==> config.mk <==
export PLATFORM = asap7
export DESIGN_NAME = i2c_slave_addr_ctrl
export DESIGN_NICKNAME = d
export VERILOG_FILES = /design/src/rtl/i2c_slave_addr_ctrl.sv
export SDC_FILE = /design/constraint.sdc
export NUM_CORES = 1
export LEC_CHECK = 0
export BUFFER_PORTS_ARGS = -buffer_cell BUFx4_ASAP7_75t_R
export CORE_ASPECT_RATIO = 1.25
export CORE_UTILIZATION = 50
export CORNER = BC
export DETAILED_ROUTE_END_ITERATION = 16
export PLACE_DENSITY = 0.71
export SYNTH_ARGS = -nofsm -noshare
export SYNTH_HDL_FRONTEND = slang
export SYNTH_SLANG_ARGS = --single-unit
==> constraint.sdc <==
# times in ps, capacitances in fF
create_clock -name FPGA_clk -period 290 [get_ports FPGA_clk]
set_clock_uncertainty 15 [all_clocks]
set_input_delay 58 -clock FPGA_clk [delete_from_list [all_inputs] [get_ports FPGA_clk]]
set_output_delay 58 -clock FPGA_clk [all_outputs]
set_load 1 [all_outputs]
==> src/rtl/i2c_slave_addr_ctrl.sv <==
// I2C slave front end: pin synchronisers, START/STOP detection, 7-bit address
// receive/match with address ACK, and the enable window for the data-in decoder.
module i2c_slave_addr_ctrl #(
  parameter logic [6:0] SLAVE_ADDR  = 7'h42,
  parameter int         SYNC_STAGES = 2
) (
  input  logic FPGA_clk,
  input  logic rst,
  input  logic SCL_in,
  input  logic SDA_in,
  input  logic data_done,
  output logic SCL,
  output logic SCL_prev,
  output logic SDA,
  output logic SDA_prev,
  output logic enable,
  output logic SDA_down,
  output logic start_det,
  output logic stop_det,
  output logic addr_match,
  output logic rw_bit,
  output logic bus_busy
);

  typedef enum logic [2:0] {
    IDLE,
    ADDR,
    ACK_ADDR,
    DATA,
    WAIT_STOP
  } state_t;

  state_t                 state_q, state_d;
  logic [SYNC_STAGES-1:0] scl_sync_q, scl_sync_d;
  logic [SYNC_STAGES-1:0] sda_sync_q, sda_sync_d;
  logic                   scl_prev_q, scl_prev_d;
  logic                   sda_prev_q, sda_prev_d;
  logic [7:0]             shift_q, shift_d;
  logic [3:0]             bit_cnt_q, bit_cnt_d;
  logic                   enable_q, enable_d;
  logic                   sda_down_q, sda_down_d;
  logic                   start_det_q, start_det_d;
  logic                   stop_det_q, stop_det_d;
  logic                   addr_match_q, addr_match_d;
  logic                   rw_bit_q, rw_bit_d;
  logic                   bus_busy_q, bus_busy_d;

  logic scl_s, sda_s;
  logic scl_rise, scl_fall, start_c, stop_c;

  assign scl_s    = scl_sync_q[SYNC_STAGES-1];
  assign sda_s    = sda_sync_q[SYNC_STAGES-1];
  assign scl_rise = scl_s & ~scl_prev_q;
  assign scl_fall = ~scl_s & scl_prev_q;
  assign start_c  = scl_s & scl_prev_q & sda_prev_q & ~sda_s;
  assign stop_c   = scl_s & scl_prev_q & ~sda_prev_q & sda_s;

  always_comb begin
    scl_sync_d   = {scl_sync_q[SYNC_STAGES-2:0], SCL_in};
    sda_sync_d   = {sda_sync_q[SYNC_STAGES-2:0], SDA_in};
    scl_prev_d   = scl_s;
    sda_prev_d   = sda_s;
    state_d      = state_q;
    shift_d      = shift_q;
    bit_cnt_d    = bit_cnt_q;
    enable_d     = enable_q;
    sda_down_d   = sda_down_q;
    addr_match_d = addr_match_q;
    rw_bit_d     = rw_bit_q;
    bus_busy_d   = bus_busy_q;
    start_det_d  = start_c;
    stop_det_d   = stop_c;

    // START/STOP override everything else, including a coincident data_done.
    if (start_c) begin
      if (state_q != IDLE) begin
        addr_match_d = 1'b0;
      end
      state_d    = ADDR;
      bit_cnt_d  = 4'd0;
      enable_d   = 1'b0;
      sda_down_d = 1'b0;
      bus_busy_d = 1'b1;
    end else if (stop_c) begin
      state_d    = IDLE;
      enable_d   = 1'b0;
      sda_down_d = 1'b0;
      bus_busy_d = 1'b0;
    end else begin
      case (state_q)
        ADDR: begin
          if (scl_rise) begin
            shift_d   = {shift_q[6:0], sda_s};
            bit_cnt_d = bit_cnt_q + 4'd1;
            if (bit_cnt_q == 4'd7) begin
              addr_match_d = (shift_d[7:1] == SLAVE_ADDR);
              rw_bit_d     = shift_d[0];
            end
          end else if (scl_fall && bit_cnt_q == 4'd8) begin
            if (addr_match_q && !rw_bit_q) begin
              state_d    = ACK_ADDR;
              sda_down_d = 1'b1;
            end else begin
              state_d    = WAIT_STOP;
              sda_down_d = 1'b0;
            end
          end
        end
        ACK_ADDR: begin
          sda_down_d = 1'b1;
          if (scl_rise) begin
            bit_cnt_d = bit_cnt_q + 4'd1;
          end else if (scl_fall && bit_cnt_q == 4'd9) begin
            sda_down_d = 1'b0;
            enable_d   = 1'b1;
            state_d    = DATA;
          end
        end
        DATA: begin
          enable_d   = 1'b1;
          sda_down_d = 1'b0;
          if (data_done) begin
            enable_d = 1'b0;
            state_d  = WAIT_STOP;
          end
        end
        WAIT_STOP: begin
          enable_d   = 1'b0;
          sda_down_d = 1'b0;
        end
        default: begin
          state_d = state_q;
        end
      endcase
    end
  end

  always_ff @(posedge FPGA_clk or negedge rst) begin
    if (!rst) begin
      scl_sync_q   <= '1;
      sda_sync_q   <= '1;
      scl_prev_q   <= 1'b1;
      sda_prev_q   <= 1'b1;
      state_q      <= IDLE;
      shift_q      <= 8'd0;
      bit_cnt_q    <= 4'd0;
      enable_q     <= 1'b0;
      sda_down_q   <= 1'b0;
      start_det_q  <= 1'b0;
      stop_det_q   <= 1'b0;
      addr_match_q <= 1'b0;
      rw_bit_q     <= 1'b0;
      bus_busy_q   <= 1'b0;
    end else begin
      scl_sync_q   <= scl_sync_d;
      sda_sync_q   <= sda_sync_d;
      scl_prev_q   <= scl_prev_d;
      sda_prev_q   <= sda_prev_d;
      state_q      <= state_d;
      shift_q      <= shift_d;
      bit_cnt_q    <= bit_cnt_d;
      enable_q     <= enable_d;
      sda_down_q   <= sda_down_d;
      start_det_q  <= start_det_d;
      stop_det_q   <= stop_det_d;
      addr_match_q <= addr_match_d;
      rw_bit_q     <= rw_bit_d;
      bus_busy_q   <= bus_busy_d;
    end
  end

  assign SCL        = scl_s;
  assign SCL_prev   = scl_prev_q;
  assign SDA        = sda_s;
  assign SDA_prev   = sda_prev_q;
  assign enable     = enable_q;
  assign SDA_down   = sda_down_q;
  assign start_det  = start_det_q;
  assign stop_det   = stop_det_q;
  assign addr_match = addr_match_q;
  assign rw_bit     = rw_bit_q;
  assign bus_busy   = bus_busy_q;

endmodule

# --- Word-level counts from Yosys, hierarchy flattened ---
# Index checks and enable logic that the tools add are counted.
classes:
  add_sub_neg: 1
  n_eq_ne: 15
  mux: 35
  bitwise: 13
  n_reduce_logical: 22
op_table:
  columns: ["operator", "count"]
  rows:
  - ["$mux 3", 8]
  - ["$mux 1", 20]
  - ["$ne 4x4->1 const B", 5]
  - ["$mux 4", 4]
  - ["$reduce_bool 5->1", 3]
  - ["$reduce_and 5->1", 2]
  - ["$reduce_bool 2->1", 5]
  - ["$pmux 3 s3", 1]
  - ["$reduce_and 3->1", 3]
  - ["$eq 4x4->1 const B", 2]
  - ["$and 1x1->1", 7]
  - ["$eq 7x7->1 const B", 1]
  - ["$eq 3x2->1 const B", 2]
  - ["$not 1->1", 6]
  - ["$pmux 1 s3", 2]
  - ["$reduce_and 6->1", 1]
  - ["$add 4x1->4 const B", 1]
  - ["$eq 4x3->1 const B", 1]
  - ["$reduce_and 4->1", 1]
  - ["$reduce_or 2->1", 2]
  - ["$eq 3x1->1 const B", 1]
  - ["$eq 3x3->1 const B", 1]
  - ["$logic_and 1x1->1", 3]
  - ["$reduce_bool 3->1", 1]
  - ["other kinds (3)", 3]
totals:
  regBits: 27
  inputBits: 5
  out_inout_bits: 11
  word_cells: 100

# --- Depth between registers and ports, before layout ---
# Gate-level depths: netlist (run 1).
depth:
  depth_word: 8
  depth_mapped: 8
  ltp_nobuf: 6

# --- Least setup slack after synthesis (run 1) ---
# OpenSTA, ideal clock, no wires.
synth_path:
  path_kind: "register to register"
  from: "register state_q[2]"
  to: "register addr_match_q (netlist: addr_match)"
  setup_ps: 14.8
  arrival_ps: 192.3
  required_time_ps: 260.2
  slack_ps: 67.9
  stages_incl_launch_ff: 7
  path_buffers: 1
  synth_period_minus_slack_ps: 222.1
  path_cell_list: "DFFASRHQNx1 INVx2 OR5x1 BUFx6f OR5x1 NAND2x1 OA211x2"
synth_between:
  elab_chain_cells: 3
  elab_cells_between_ends: 5
  classes_between: "eq/ne: 2; reduce/logical: 3"
synth_rtl:
  columns: ["element", "line", "rtl"]
  rows:
  - ["start, declared", "33", "state_t state_q, state_d;"]
  - ["start signal, assigned", "159", "state_q <= state_d;"]
  - ["$reduce_bool 3->1 / $eq 3x1->1 (equally long branches)", "76, 90", null]
  - ["$ne 2x1->1 (no line) / $reduce_bool 2->1 (equally long branches)", null, null]
  - ["$reduce_and 5->1 (no line) (*)", null, null]
  - ["end signal, assigned", "166", "addr_match_q <= addr_match_d;"]
  - ["end, declared", "44", "logic addr_match_q, addr_match_d;"]
# Mark *: on every way between the ends. The rest lies on a longest branch, timed or not.
# A chain may end at the register's enable or synchronous reset.

# --- Worst setup path in the final report (run 1) ---
layout_path:
  from: "register state_q[2]"
  to: "register bit_cnt_q[2]"
layout_between:
  elab_chain_cells: 4
  elab_cells_between_ends: 5
  classes_between: "eq/ne: 2; reduce/logical: 3"
layout_rtl:
  columns: ["element", "line", "rtl"]
  rows:
  - ["$eq 3x2->1 / $eq 3x1->1 (equally long branches)", "90", "case (state_q)"]
  - ["$reduce_or 2->1 (no line) (*)", null, null]
  - ["$reduce_bool 2->1 (no line) (*)", null, null]
  - ["$reduce_and 3->1 (no line) (*)", null, null]
  - ["end signal, assigned", "161", "bit_cnt_q <= bit_cnt_d;"]
  - ["end, declared", "39", "logic [3:0] bit_cnt_q, bit_cnt_d;"]
# Marked as above.

==> results of run 1 <==
-- per-layer routing --
metal / part of all wire / vias up / wire (um) / global-route usage
M1: - / 495 / - / -
M2: 0.36 / 714 / 114 / 0.1289
M3: 0.54 / 60 / 173 / 0.1319
M4: 0.075 / 11 / 24 / 0.01908
M5: 0.022 / 0 / 7 / 0.01734
M6: 0 / 0 / 0 / 0
M7: 0 / - / 0 / 0
-- cell families after synthesis --
group / count (synthesis) / synth area share
AND/OR/NAND/NOR: 47 / 0.2311
buffers and inverters: 30 / 0.08657
AO/OA/AOI/OAI: 27 / 0.1482
flip-flops: 27 / 0.5150
XOR/XNOR: 2 / 0.01687
other: 1 / 0.002201
-- Yosys cell counts (all sizes together) --
library cell  number  share of area
NAND3              2          0.016
AO22               1         0.0066
OR4                4          0.023
AND2               9          0.043
AND4               3          0.015
OAI21              4          0.023
NOR2               2         0.0088
AND3              12          0.053
BUF                5          0.027
NAND2              8          0.035
OR5                3          0.018
AO21               5          0.023
XNOR2              1         0.0088
OR3                4          0.020
INV               25          0.059
DFFASRHQN         27           0.52
TIEHI              1         0.0022
AOI21              9          0.053
OA21               6          0.031
XOR2               1         0.0081
OA211              2          0.012
-- sequential cells by signal, indices dropped and copies added, names as in the netlist --
signal,cells
bit_cnt_q,4
SDA_prev,1
bus_busy,1
shift_q,7
addr_match,1
sda_sync_q,2
state_q,3
SCL_prev,1
scl_sync_q,2
rw_bit,1
enable,1
start_det,1
SDA_down,1
stop_det,1
-- metrics by stage --
step | worst slack (ps) | power, uW | hold slack [ps]
final | 45.18 | 436.9 | 3.211
after global routing | 38.41 | 452.5 | 0.7908
after CTS | 44.26 | 438.1 | 3.163
after detailed placement | 51.41 | 379.0 | 17.28
after global placement | 53.41 | 376.2 | 16.70
after floorplan | 67.90 | 354.8 | 15.83
-- cell type report --
class                           instances  area, sq um
Fill cell                             210        13.69
Sequential cell                        27        10.24
Multi-Input combinational cell         76        7.873
Timing Repair Buffer                   16        1.618
Tap cell                               50        1.458
Inverter                               25        1.181
Tie cell                               27        1.181
Clock buffer                            3       0.2187
Clock inverter                          1      0.08748
-- report_power, final --
part	switching [uW]	leakage [uW]	internal, uW
Sequential	42.4	0.00307	168
Combinational	84.9	0.00798	80.8
Clock	44.5	0.000196	16.8
Total	172	0.0112	265
-- path summary, 6_finish.rpt --
kind | end | slack, ps | depth (start not counted)
min in group asynchronous | addr_match$_DFFE_PN0P_ | 5 | 1
max in group asynchronous | scl_sync_q[1]$_DFF_PN1_ | 217 | 1
min reg2reg | scl_sync_q[1]$_DFF_PN1_ | 17 | 1
max | bit_cnt_q[2]$_DFFE_PN0P_ | 45 | 6
min | sda_sync_q[0]$_DFF_PN1_ | 3 | 1
max reg2reg | bit_cnt_q[2]$_DFFE_PN0P_ | 45 | 6
==> out/qor.csv, run 1 <==
metric,value,unit
outcome,finished clean,
# IOs,16,
critical path endpoint category,flip-flop,
core area,37.54,sq um
# nets final,181,
Layout area overhead,20.03,%
post-synthesis cell count,134,
max-slew violations,0,
via count,1280,
die width,7.638,um
Worst Max-Slew Pin Slew,60.25,ps
CP Class,reg2reg,
Antenna Nets Post-Route,0,
FP Rows,25,
crit-path max FO,10,
hold wc startpoint,SDA_in,
Mapped Area,19.87,sq um
setup violators final,0,
"CTS clk-pin slew, worst paths",36,ps
Tcrit/Tclk final,0.8442,
Critical Path Source,state_q[2]$_DFFE_PN0P_,
setup bufs post-CTS,0,
CTS tree,done,
"Design Area, Final",23.85,sq um
critical path's slowest cell,DFFASRHQNx1,
Post-CTS Resized,0,
RSZ-0062 raised after global routing,false,
Leakage,0.01124,uW
htree depth,1,
Yosys cell types,29,
Ys Warns,1,
worst skew pair latency,39,ps
pwr dens,18320,nW/um^2
first-pass iteration count of the detailed router,3,
ratio of cells with drive above 1 in the final layout,0.2800,
largest net degree at the start of global routing,28,
syn_area_per_cell,0.1483,sq um
maximum vdd drop,6119,uV
type of the tightest min-delay check,in2reg,
CP arrival,256,ps
clk sink count,27,
max-cap violation count,0,
Initial Util,0.5293,
fmax,4085,MHz
TritonCTS Buffers,3,
HPWL after detailed placement,252.3,um
element type at the critical path start,flip-flop,
Total Die Area,69.11,sq um
Final min period,244.8,ps
Vias/cell,5.689,
port buffer count,15,
per-cell routed wire length,1.418,um
ANT cells,0,
RD Place Congestion,0.5001,
CTS max path bufs,2,
CP peak stage delay,64,ps
Finished Core Util,0.6353,
Final Hold Viols,0,
Relative slew margins,0.8117,
first-pass GRT wire length,540,um
cell area after placement,23.55,sq um
Worst Path Required,301,ps
placed cells,221,
number of global-route vias before repair,1206,
Yosys reg bits,27,
"Seq/Total Area, Yosys",0.5150,
Worst Path Buf+Inv,1,
crit-path leading delay family,simple AND/OR/NAND/NOR gates,
setup_tns,0,ps
DRC viols,0,
CP Cell Sequence,INVx2 > OR5x1 > AND2x4 > OR3x2 > XNOR2x1 > AND2x2,
CTS root buf,BUFx2,
initial drt markers,27,
Die Y,9.048,um
Post-CTS Hold Fix Bufs,0,
grt ovf,0,
Total GRT Usage,0.06120,
"commonest non-fill, non-tap cells in the layout","27 x DFFASRHQNx1, 27 x TIEHIx1, 21 x INVx1",
origin of the critical flop-to-flop path,state_q[2]$_DFFE_PN0P_,
Post-Route WL,319,um
final non-filler cell total,225,
(Power assumes the default switching activity.)
==> run 2, diff against run 1 <==
Settings changed: ABC_AREA from default to 1, PLACE_DENSITY 0.71 to 0.73.
Clock period 290 ps to 210 ps, I/O delays scaled along.
==> out/qor.csv, run 2 <==
metric,value,unit,change
outcome,finished clean,,
Multi-input gate area,10.54,sq um,+34%
ANT cells,0,,unchanged
Total GRT Usage,0.06515,,+0.003944
fraction of registers with async set/reset,1.000,,unchanged
pwr dens,15920,nW/um^2,-13%
cell area after placement,27.66,sq um,+17%
Yosys cell types,22,,-24%
per-cell routed wire length,1.336,um,-5.8%
CP Class,reg2reg,,
CTS max path bufs,2,,unchanged
Tcrit/Tclk final,0.9718,,+0.1276
Largest register FFs,7,,unchanged
initial drt markers,15,,-44%
setup_tns,0,ps,unchanged
max-slew violations,0,,unchanged
setup ws final,5.930,ps,-39.25 ps
Antenna Nets Post-Route,0,,unchanged
htree depth,1,,unchanged
Mapped Area,22.54,sq um,+13%
Yosys reg bits,27,,unchanged
M2 Track Usage GR,0.1204,,-0.008554
grt ovf,0,,unchanged
"Seq/Total Area, Yosys",0.4541,,-0.06097
DRC viols,0,,unchanged
post-synthesis cell count,165,,+23%
Synth Flop Type,DFFASRHQNx1,,
first-pass GRT wire length,637,um,+18%
fmax,4900,MHz,+20%
register area,10.24,sq um,unchanged
Ys Warns,1,,unchanged
Relative slew margins,0.8212,,+0.009420
Vias/cell,5.289,,-7.0%
CP arrival,214,ps,-42 ps
Global Route M4 Usage,0.01542,,-0.003664
Pwr Total,452.4,uW,+3.5%
fillcell total,243,,+16%
"CTS clk-pin slew, worst paths",32,ps,-4 ps
FP Rows,27,,+8.0%
Worst Max-Slew Pin Slew,57.23,ps,-3.014 ps
type of the tightest min-delay check,in2async,,
placed cells,270,,+22%
"Design Area, Final",28.42,sq um,+19%
ratio of cells with drive above 1 in the final layout,0.2832,,+0.003186
fraction of the mapped netlist area in adder cells,0,,unchanged
GR peak layer,M3,,
biggest regs,"shift_q (7), bit_cnt_q (4), state_q (3)",,
clk sink count,27,,unchanged
syn_area_per_cell,0.1366,sq um,-7.9%
Final min period,204.1,ps,-40.75 ps
M3 Usage GRT,0.1580,,+0.02615
die width,8.005,um,+4.8%
# IOs,16,,unchanged
"commonest non-fill, non-tap cells in the layout","27 x DFFASRHQNx1, 27 x TIEHIx1, 24 x INVx1",,
crit-path max FO,6,,-4
Synth area leader,DFFASRHQNx1,,
max-cap violation count,0,,unchanged
Final Hold Viols,0,,unchanged
Yosys top cell area share,0.4541,,-0.06097
setup violators final,0,,unchanged
RD Place Congestion,0.5542,,+11%
TritonCTS Buffers,3,,unchanged
element type at the critical path start,flip-flop,,
core area,43.30,sq um,+15%
top cells by instance count after synthesis,"27 x DFFASRHQNx1, 24 x INVx1, 21 x NAND2x1, 18 x NOR2x1, 17 x AO21x1",,
dominant cell by count in the synthesized netlist,DFFASRHQNx1,,
post-synthesis simple-gate area fraction,0.2775,,+0.04638
Layout area overhead,26.07,%,
XOR/XNOR Fraction of Synth Area,0,,-0.01687
maximum vdd drop,3178,uV,-48%
Post-Route WL,374,um,+17%
post-synthesis compound-gate area fraction,0.1895,,+0.04132
Total Die Area,76.10,sq um,+10%
number of global-route vias before repair,1472,,+22%
# nets final,232,,+28%
first-pass iteration count of the detailed router,4,,+1
Die Y,9.506,um,+5.1%
worst skew pair latency,37,ps,-2 ps
Worst Path Required,220,ps,-81 ps
port buffer count,15,,unchanged
post-placement setup slack,6.523,ps,-44.89 ps
CTS root buf,BUFx2,,
CTS tree,done,,
main combinational cell family by area after synthesis,simple AND/OR/NAND/NOR gates,,
final non-filler cell total,280,,+24%
Leakage,0.01448,uW,+29%
Initial Util,0.5205,,-0.008784
critical path endpoint category,flip-flop,,
largest net degree at the start of global routing,28,,unchanged
largest reg by FF count,shift_q,,
top post-synthesis cells by area,"DFFASRHQNx1 45%, NAND2x1 8.2%, NOR2x1 7.0%, AO21x1 6.6%, OAI21x1 6.2%",,
via count,1481,,+16%
HPWL after detailed placement,307.3,um,+22%
[run 2: changes by cell type in the layout (fill, tap and decap cells not counted), moves of 6 or more]
cell,before,now
AND3x1,12,2
AO21x1,4,16
BUFx2,3,9
BUFx3,1,11
NAND2x1,8,21
NOR2x1,2,18
NOR2x2,0,6
OAI21x1,4,12
[run 2: per-stage QoR]
stage,hold slack [ps],utilization
floorplan,1.208,-
global placement,16.59,0.6387
detailed placement,16.95,0.6387
CTS,0.2417,0.6505
global route,3.812,0.6562
finish,4.835,0.6562
[run 2: worst max-delay path, cell delays in order, from the launching register on]
cell and delay, ps:
DFFASRHQNx1 55, INVx3 15, NAND2x2 10, AOI21x1 30, BUFx3 23, OAI21x1 10
NOR2x2 13, NAND3x1 10, NAND2x1 9
[run 2: area by class of cell]
cell class	count	share of cell area
clock buffers	4	0.01026
inverters	34	0.06106
multi-input cells	103	0.3710
well taps	54	0.05541
repair buffers	31	0.1006
tie cells	27	0.04156
flip-flops and latches	27	0.3602
[run 2: what timing repair did]
| item | in CTS | in global routing |
|---|---|---|
| setup buffers | 0 | 1 |
| endpoints found under the setup margin | 0 | 5 |
| resized for setup | 0 | 1 |
| hold buffers | 3 | 2 |
| endpoints found under the hold margin | 23 | 2 |
[run 2: cells by family (layout without fill, tap and decap cells)]
| family | after synthesis | in the layout |
|---|---|---|
| AND/OR/NAND/NOR | 62 | 62 |
| AO/OA/AOI/OAI | 41 | 41 |
| buffers and inverters | 34 | 69 |
| flip-flops | 27 | 27 |
| other | 1 | 27 |
[run 2: layer usage]
metal	part of all wire	routed length (um)
M7	0	0
M6	0	0
M5	0.021	8
M4	0.061	23
M3	0.58	217
M2	0.33	125
[run 2: power by group]
part           leakage [uW]  switching (uW)  internal [uW]
combinational        0.0114            90.1           78.9
sequential          0.00289            28.1            174
clock              0.000174            56.1           25.7
total                0.0145             174            278
[run 2: path summary, 6_finish.rpt]
kind / startpoint / to / slack [ps] / cells past startpoint
worst max-delay path: SCL_prev$_DFF_PN1_ / state_q[2]$_DFFE_PN0P_ / 6 / 8
worst min-delay path: rst / state_q[1]$_DFFE_PN0P_ / 5 / 2
worst max register to register: SCL_prev$_DFF_PN1_ / state_q[2]$_DFFE_PN0P_ / 6 / 8
worst min register to register: scl_sync_q[0]$_DFF_PN1_ / scl_sync_q[1]$_DFF_PN1_ / 17 / 1
max in group asynchronous: rst / scl_sync_q[0]$_DFF_PN1_ / 143 / 2
min in group FPGA_clk: SDA_in / sda_sync_q[0]$_DFF_PN1_ / 13 / 3
==> run 3, diff against run 2 <==
Settings changed: CORE_UTILIZATION 50 to 40, PLACE_DENSITY 0.73 to default.
==> out/qor.csv, run 3 (synthesis results as in run 2) <==
metric,value,unit,change
max-cap violation count,0,,unchanged
via count,1487,,+0.41%
# nets final,232,,unchanged
Tcrit/Tclk final,0.9706,,-0.001201
number of global-route vias before repair,1475,,+0.20%
CP arrival,213,ps,about the same
Relative slew margins,0.8063,,-0.01481
Critical Path Source,scl_sync_q[1]$_DFF_PN1_,,
core area,53.80,sq um,+24%
Post-CTS Resized,0,,unchanged
Worst Max-Slew Pin Slew,61.97,ps,+4.739 ps
r2r setup slk,6,ps,about the same
Pint,277.5,uW,-0.21%
Post-Route WL,374,um,unchanged
biggest regs,"shift_q (7), bit_cnt_q (4), state_q (3)",,
"Design Area, Final",28.58,sq um,+0.56%
Die Y,10.39,um,+9.3%
RSZ-0062 raised after global routing,false,,
cell area after placement,27.75,sq um,+0.32%
# IOs,16,,unchanged
Initial Util,0.4190,,-0.1016
HPWL after detailed placement,308,um,+0.23%
per-cell routed wire length,1.308,um,-2.1%
"commonest non-fill, non-tap cells in the layout","27 x DFFASRHQNx1, 27 x TIEHIx1, 24 x INVx1",,
Clock power frac,0.184,,+0.003
Register-to-Register Path Depth,8,,unchanged
type of the tightest min-delay check,in2async,,
Logic pwr share,0.370,,-0.004
crit-path max FO,5,,-1
grt ovf,0,,unchanged
CTS tree,done,,
DRC viols,0,,unchanged
Leakage,0.01436,uW,-0.82%
largest net degree at the start of global routing,28,,unchanged
TritonCTS Buffers,3,,unchanged
"CTS clk-pin slew, worst paths",34,ps,+2 ps
Vias/cell,5.199,,-1.7%
Worst Path Required,219,ps,about the same
fmax,4906,MHz,+0.12%
clk sink count,27,,unchanged
CP Class,reg2reg,,
Largest register FFs,7,,unchanged
Switching Share,0.3868,,+0.001526
maximum vdd drop,3147,uV,-0.98%
switching pwr,175.1,uW,+0.43%
setup violators final,0,,unchanged
largest reg by FF count,shift_q,,
critical path capture point,state_q[0]$_DFFE_PN0P_,,
ANT cells,0,,unchanged
sequential power share,0.447,,about the same
setup_tns,0,ps,unchanged
Total GRT Usage,0.05406,,-0.01109
port buffer count,15,,unchanged
origin of the critical flop-to-flop path,scl_sync_q[1]$_DFF_PN1_,,
max-slew violations,0,,unchanged
Final min period,203.8,ps,-0.2521 ps
ratio of cells with drive above 1 in the final layout,0.2788,,-0.004425
worst skew pair latency,38,ps,about the same
first-pass iteration count of the detailed router,3,,-1
Reg-to-Reg End,state_q[0]$_DFFE_PN0P_,,
Layout area overhead,26.78,%,
pwr dens,15840,nW/um^2,-0.53%
initial drt markers,6,,-9
first-pass GRT wire length,637,um,unchanged
FP Rows,30,,+11%
Final Hold Viols,0,,unchanged
CTS max path bufs,2,,unchanged
Antenna Nets Post-Route,0,,unchanged
htree depth,1,,unchanged
die width,8.714,um,+8.9%
RD Place Congestion,0.5121,,-7.6%
outcome,finished clean,,
element type at the critical path start,flip-flop,,
CTS root buf,BUFx2,,
critical path endpoint category,flip-flop,,
Total Die Area,90.56,sq um,+19%
-- run 3: cell count changes in the layout (fill, tap and decap cells not counted) --
cell	change
AO21x1	+1
AO21x2	-1
-- run 3: cell type report --
class                      instances  area (sq um)
fill                             289         25.22
multi-input combinational        103         10.53
sequential                        27         10.24
timing repair buffer              31         2.858
tap                               60         1.750
inverter                          34         1.735
tie                               27         1.181
clock buffer                       4        0.2916
-- run 3: worst min-delay path by stage --
stage,startpoint,to,slack (ps)
2_1_floorplan,rst,SCL_prev$_DFF_PN1_,1
3_3_place_gp,scl_sync_q[0]$_DFF_PN1_,scl_sync_q[1]$_DFF_PN1_,16
3_5_place_dp,scl_sync_q[0]$_DFF_PN1_,scl_sync_q[1]$_DFF_PN1_,17
4_1_cts,SCL_in,scl_sync_q[0]$_DFF_PN1_,0.2
5_1_grt,rst,enable$_DFFE_PN0P_,4
6_report,rst,state_q[1]$_DFFE_PN0P_,2
-- run 3: stage by stage --
stage	hold slack [ps]	std cells	utilization	power [uW]	setup WS [ps]
after floorplan	1.208	191	-	334.7	5.799
after global placement	16.23	275	0.5157	370.5	12.75
after detailed placement	16.70	275	0.5157	371.9	11.69
after CTS	0.1983	282	0.5252	454.8	5.254
after global routing	4.069	286	0.5312	471.0	0.2305
final	1.692	286	0.5312	452.6	6.182
-- run 3: timing repair --
action | 4_1_cts | 5_1_grt
endpoints found under the setup margin | 0 | 3
hold buffers | 3 | 2
endpoints found under the hold margin | 23 | 2
setup buffers | 0 | 2
-- run 3: power groups by stage --
stage	clock, uW	sequential [uW]	combinational [uW]
finish	83.1	202	167
global route	90.4	205	176
CTS	85.8	203	166
detailed placement	0	207	165
global placement	0	206	164
floorplan	0	204	130
-- run 3: critical path, cell delays in order, from the launching register on --
cell	delay, ps
DFFASRHQNx1	58
INVx5	12
NAND2x2	10
AOI21x1	28
BUFx3	24
OAI21x1	10
NOR2x2	14
NAND3x1	10
NAND2x1	9
-- run 3: routing by layer --
metal  up-vias  wire length [um]  share of wire  track usage
M1         607                 -              -            -
M2         827               131           0.35       0.1012
M3          40               216           0.58       0.1323
M4          13                16          0.043     0.009009
M5           0                10          0.027      0.01528
M6           0                 0              0            0
M7           -                 0              0            0
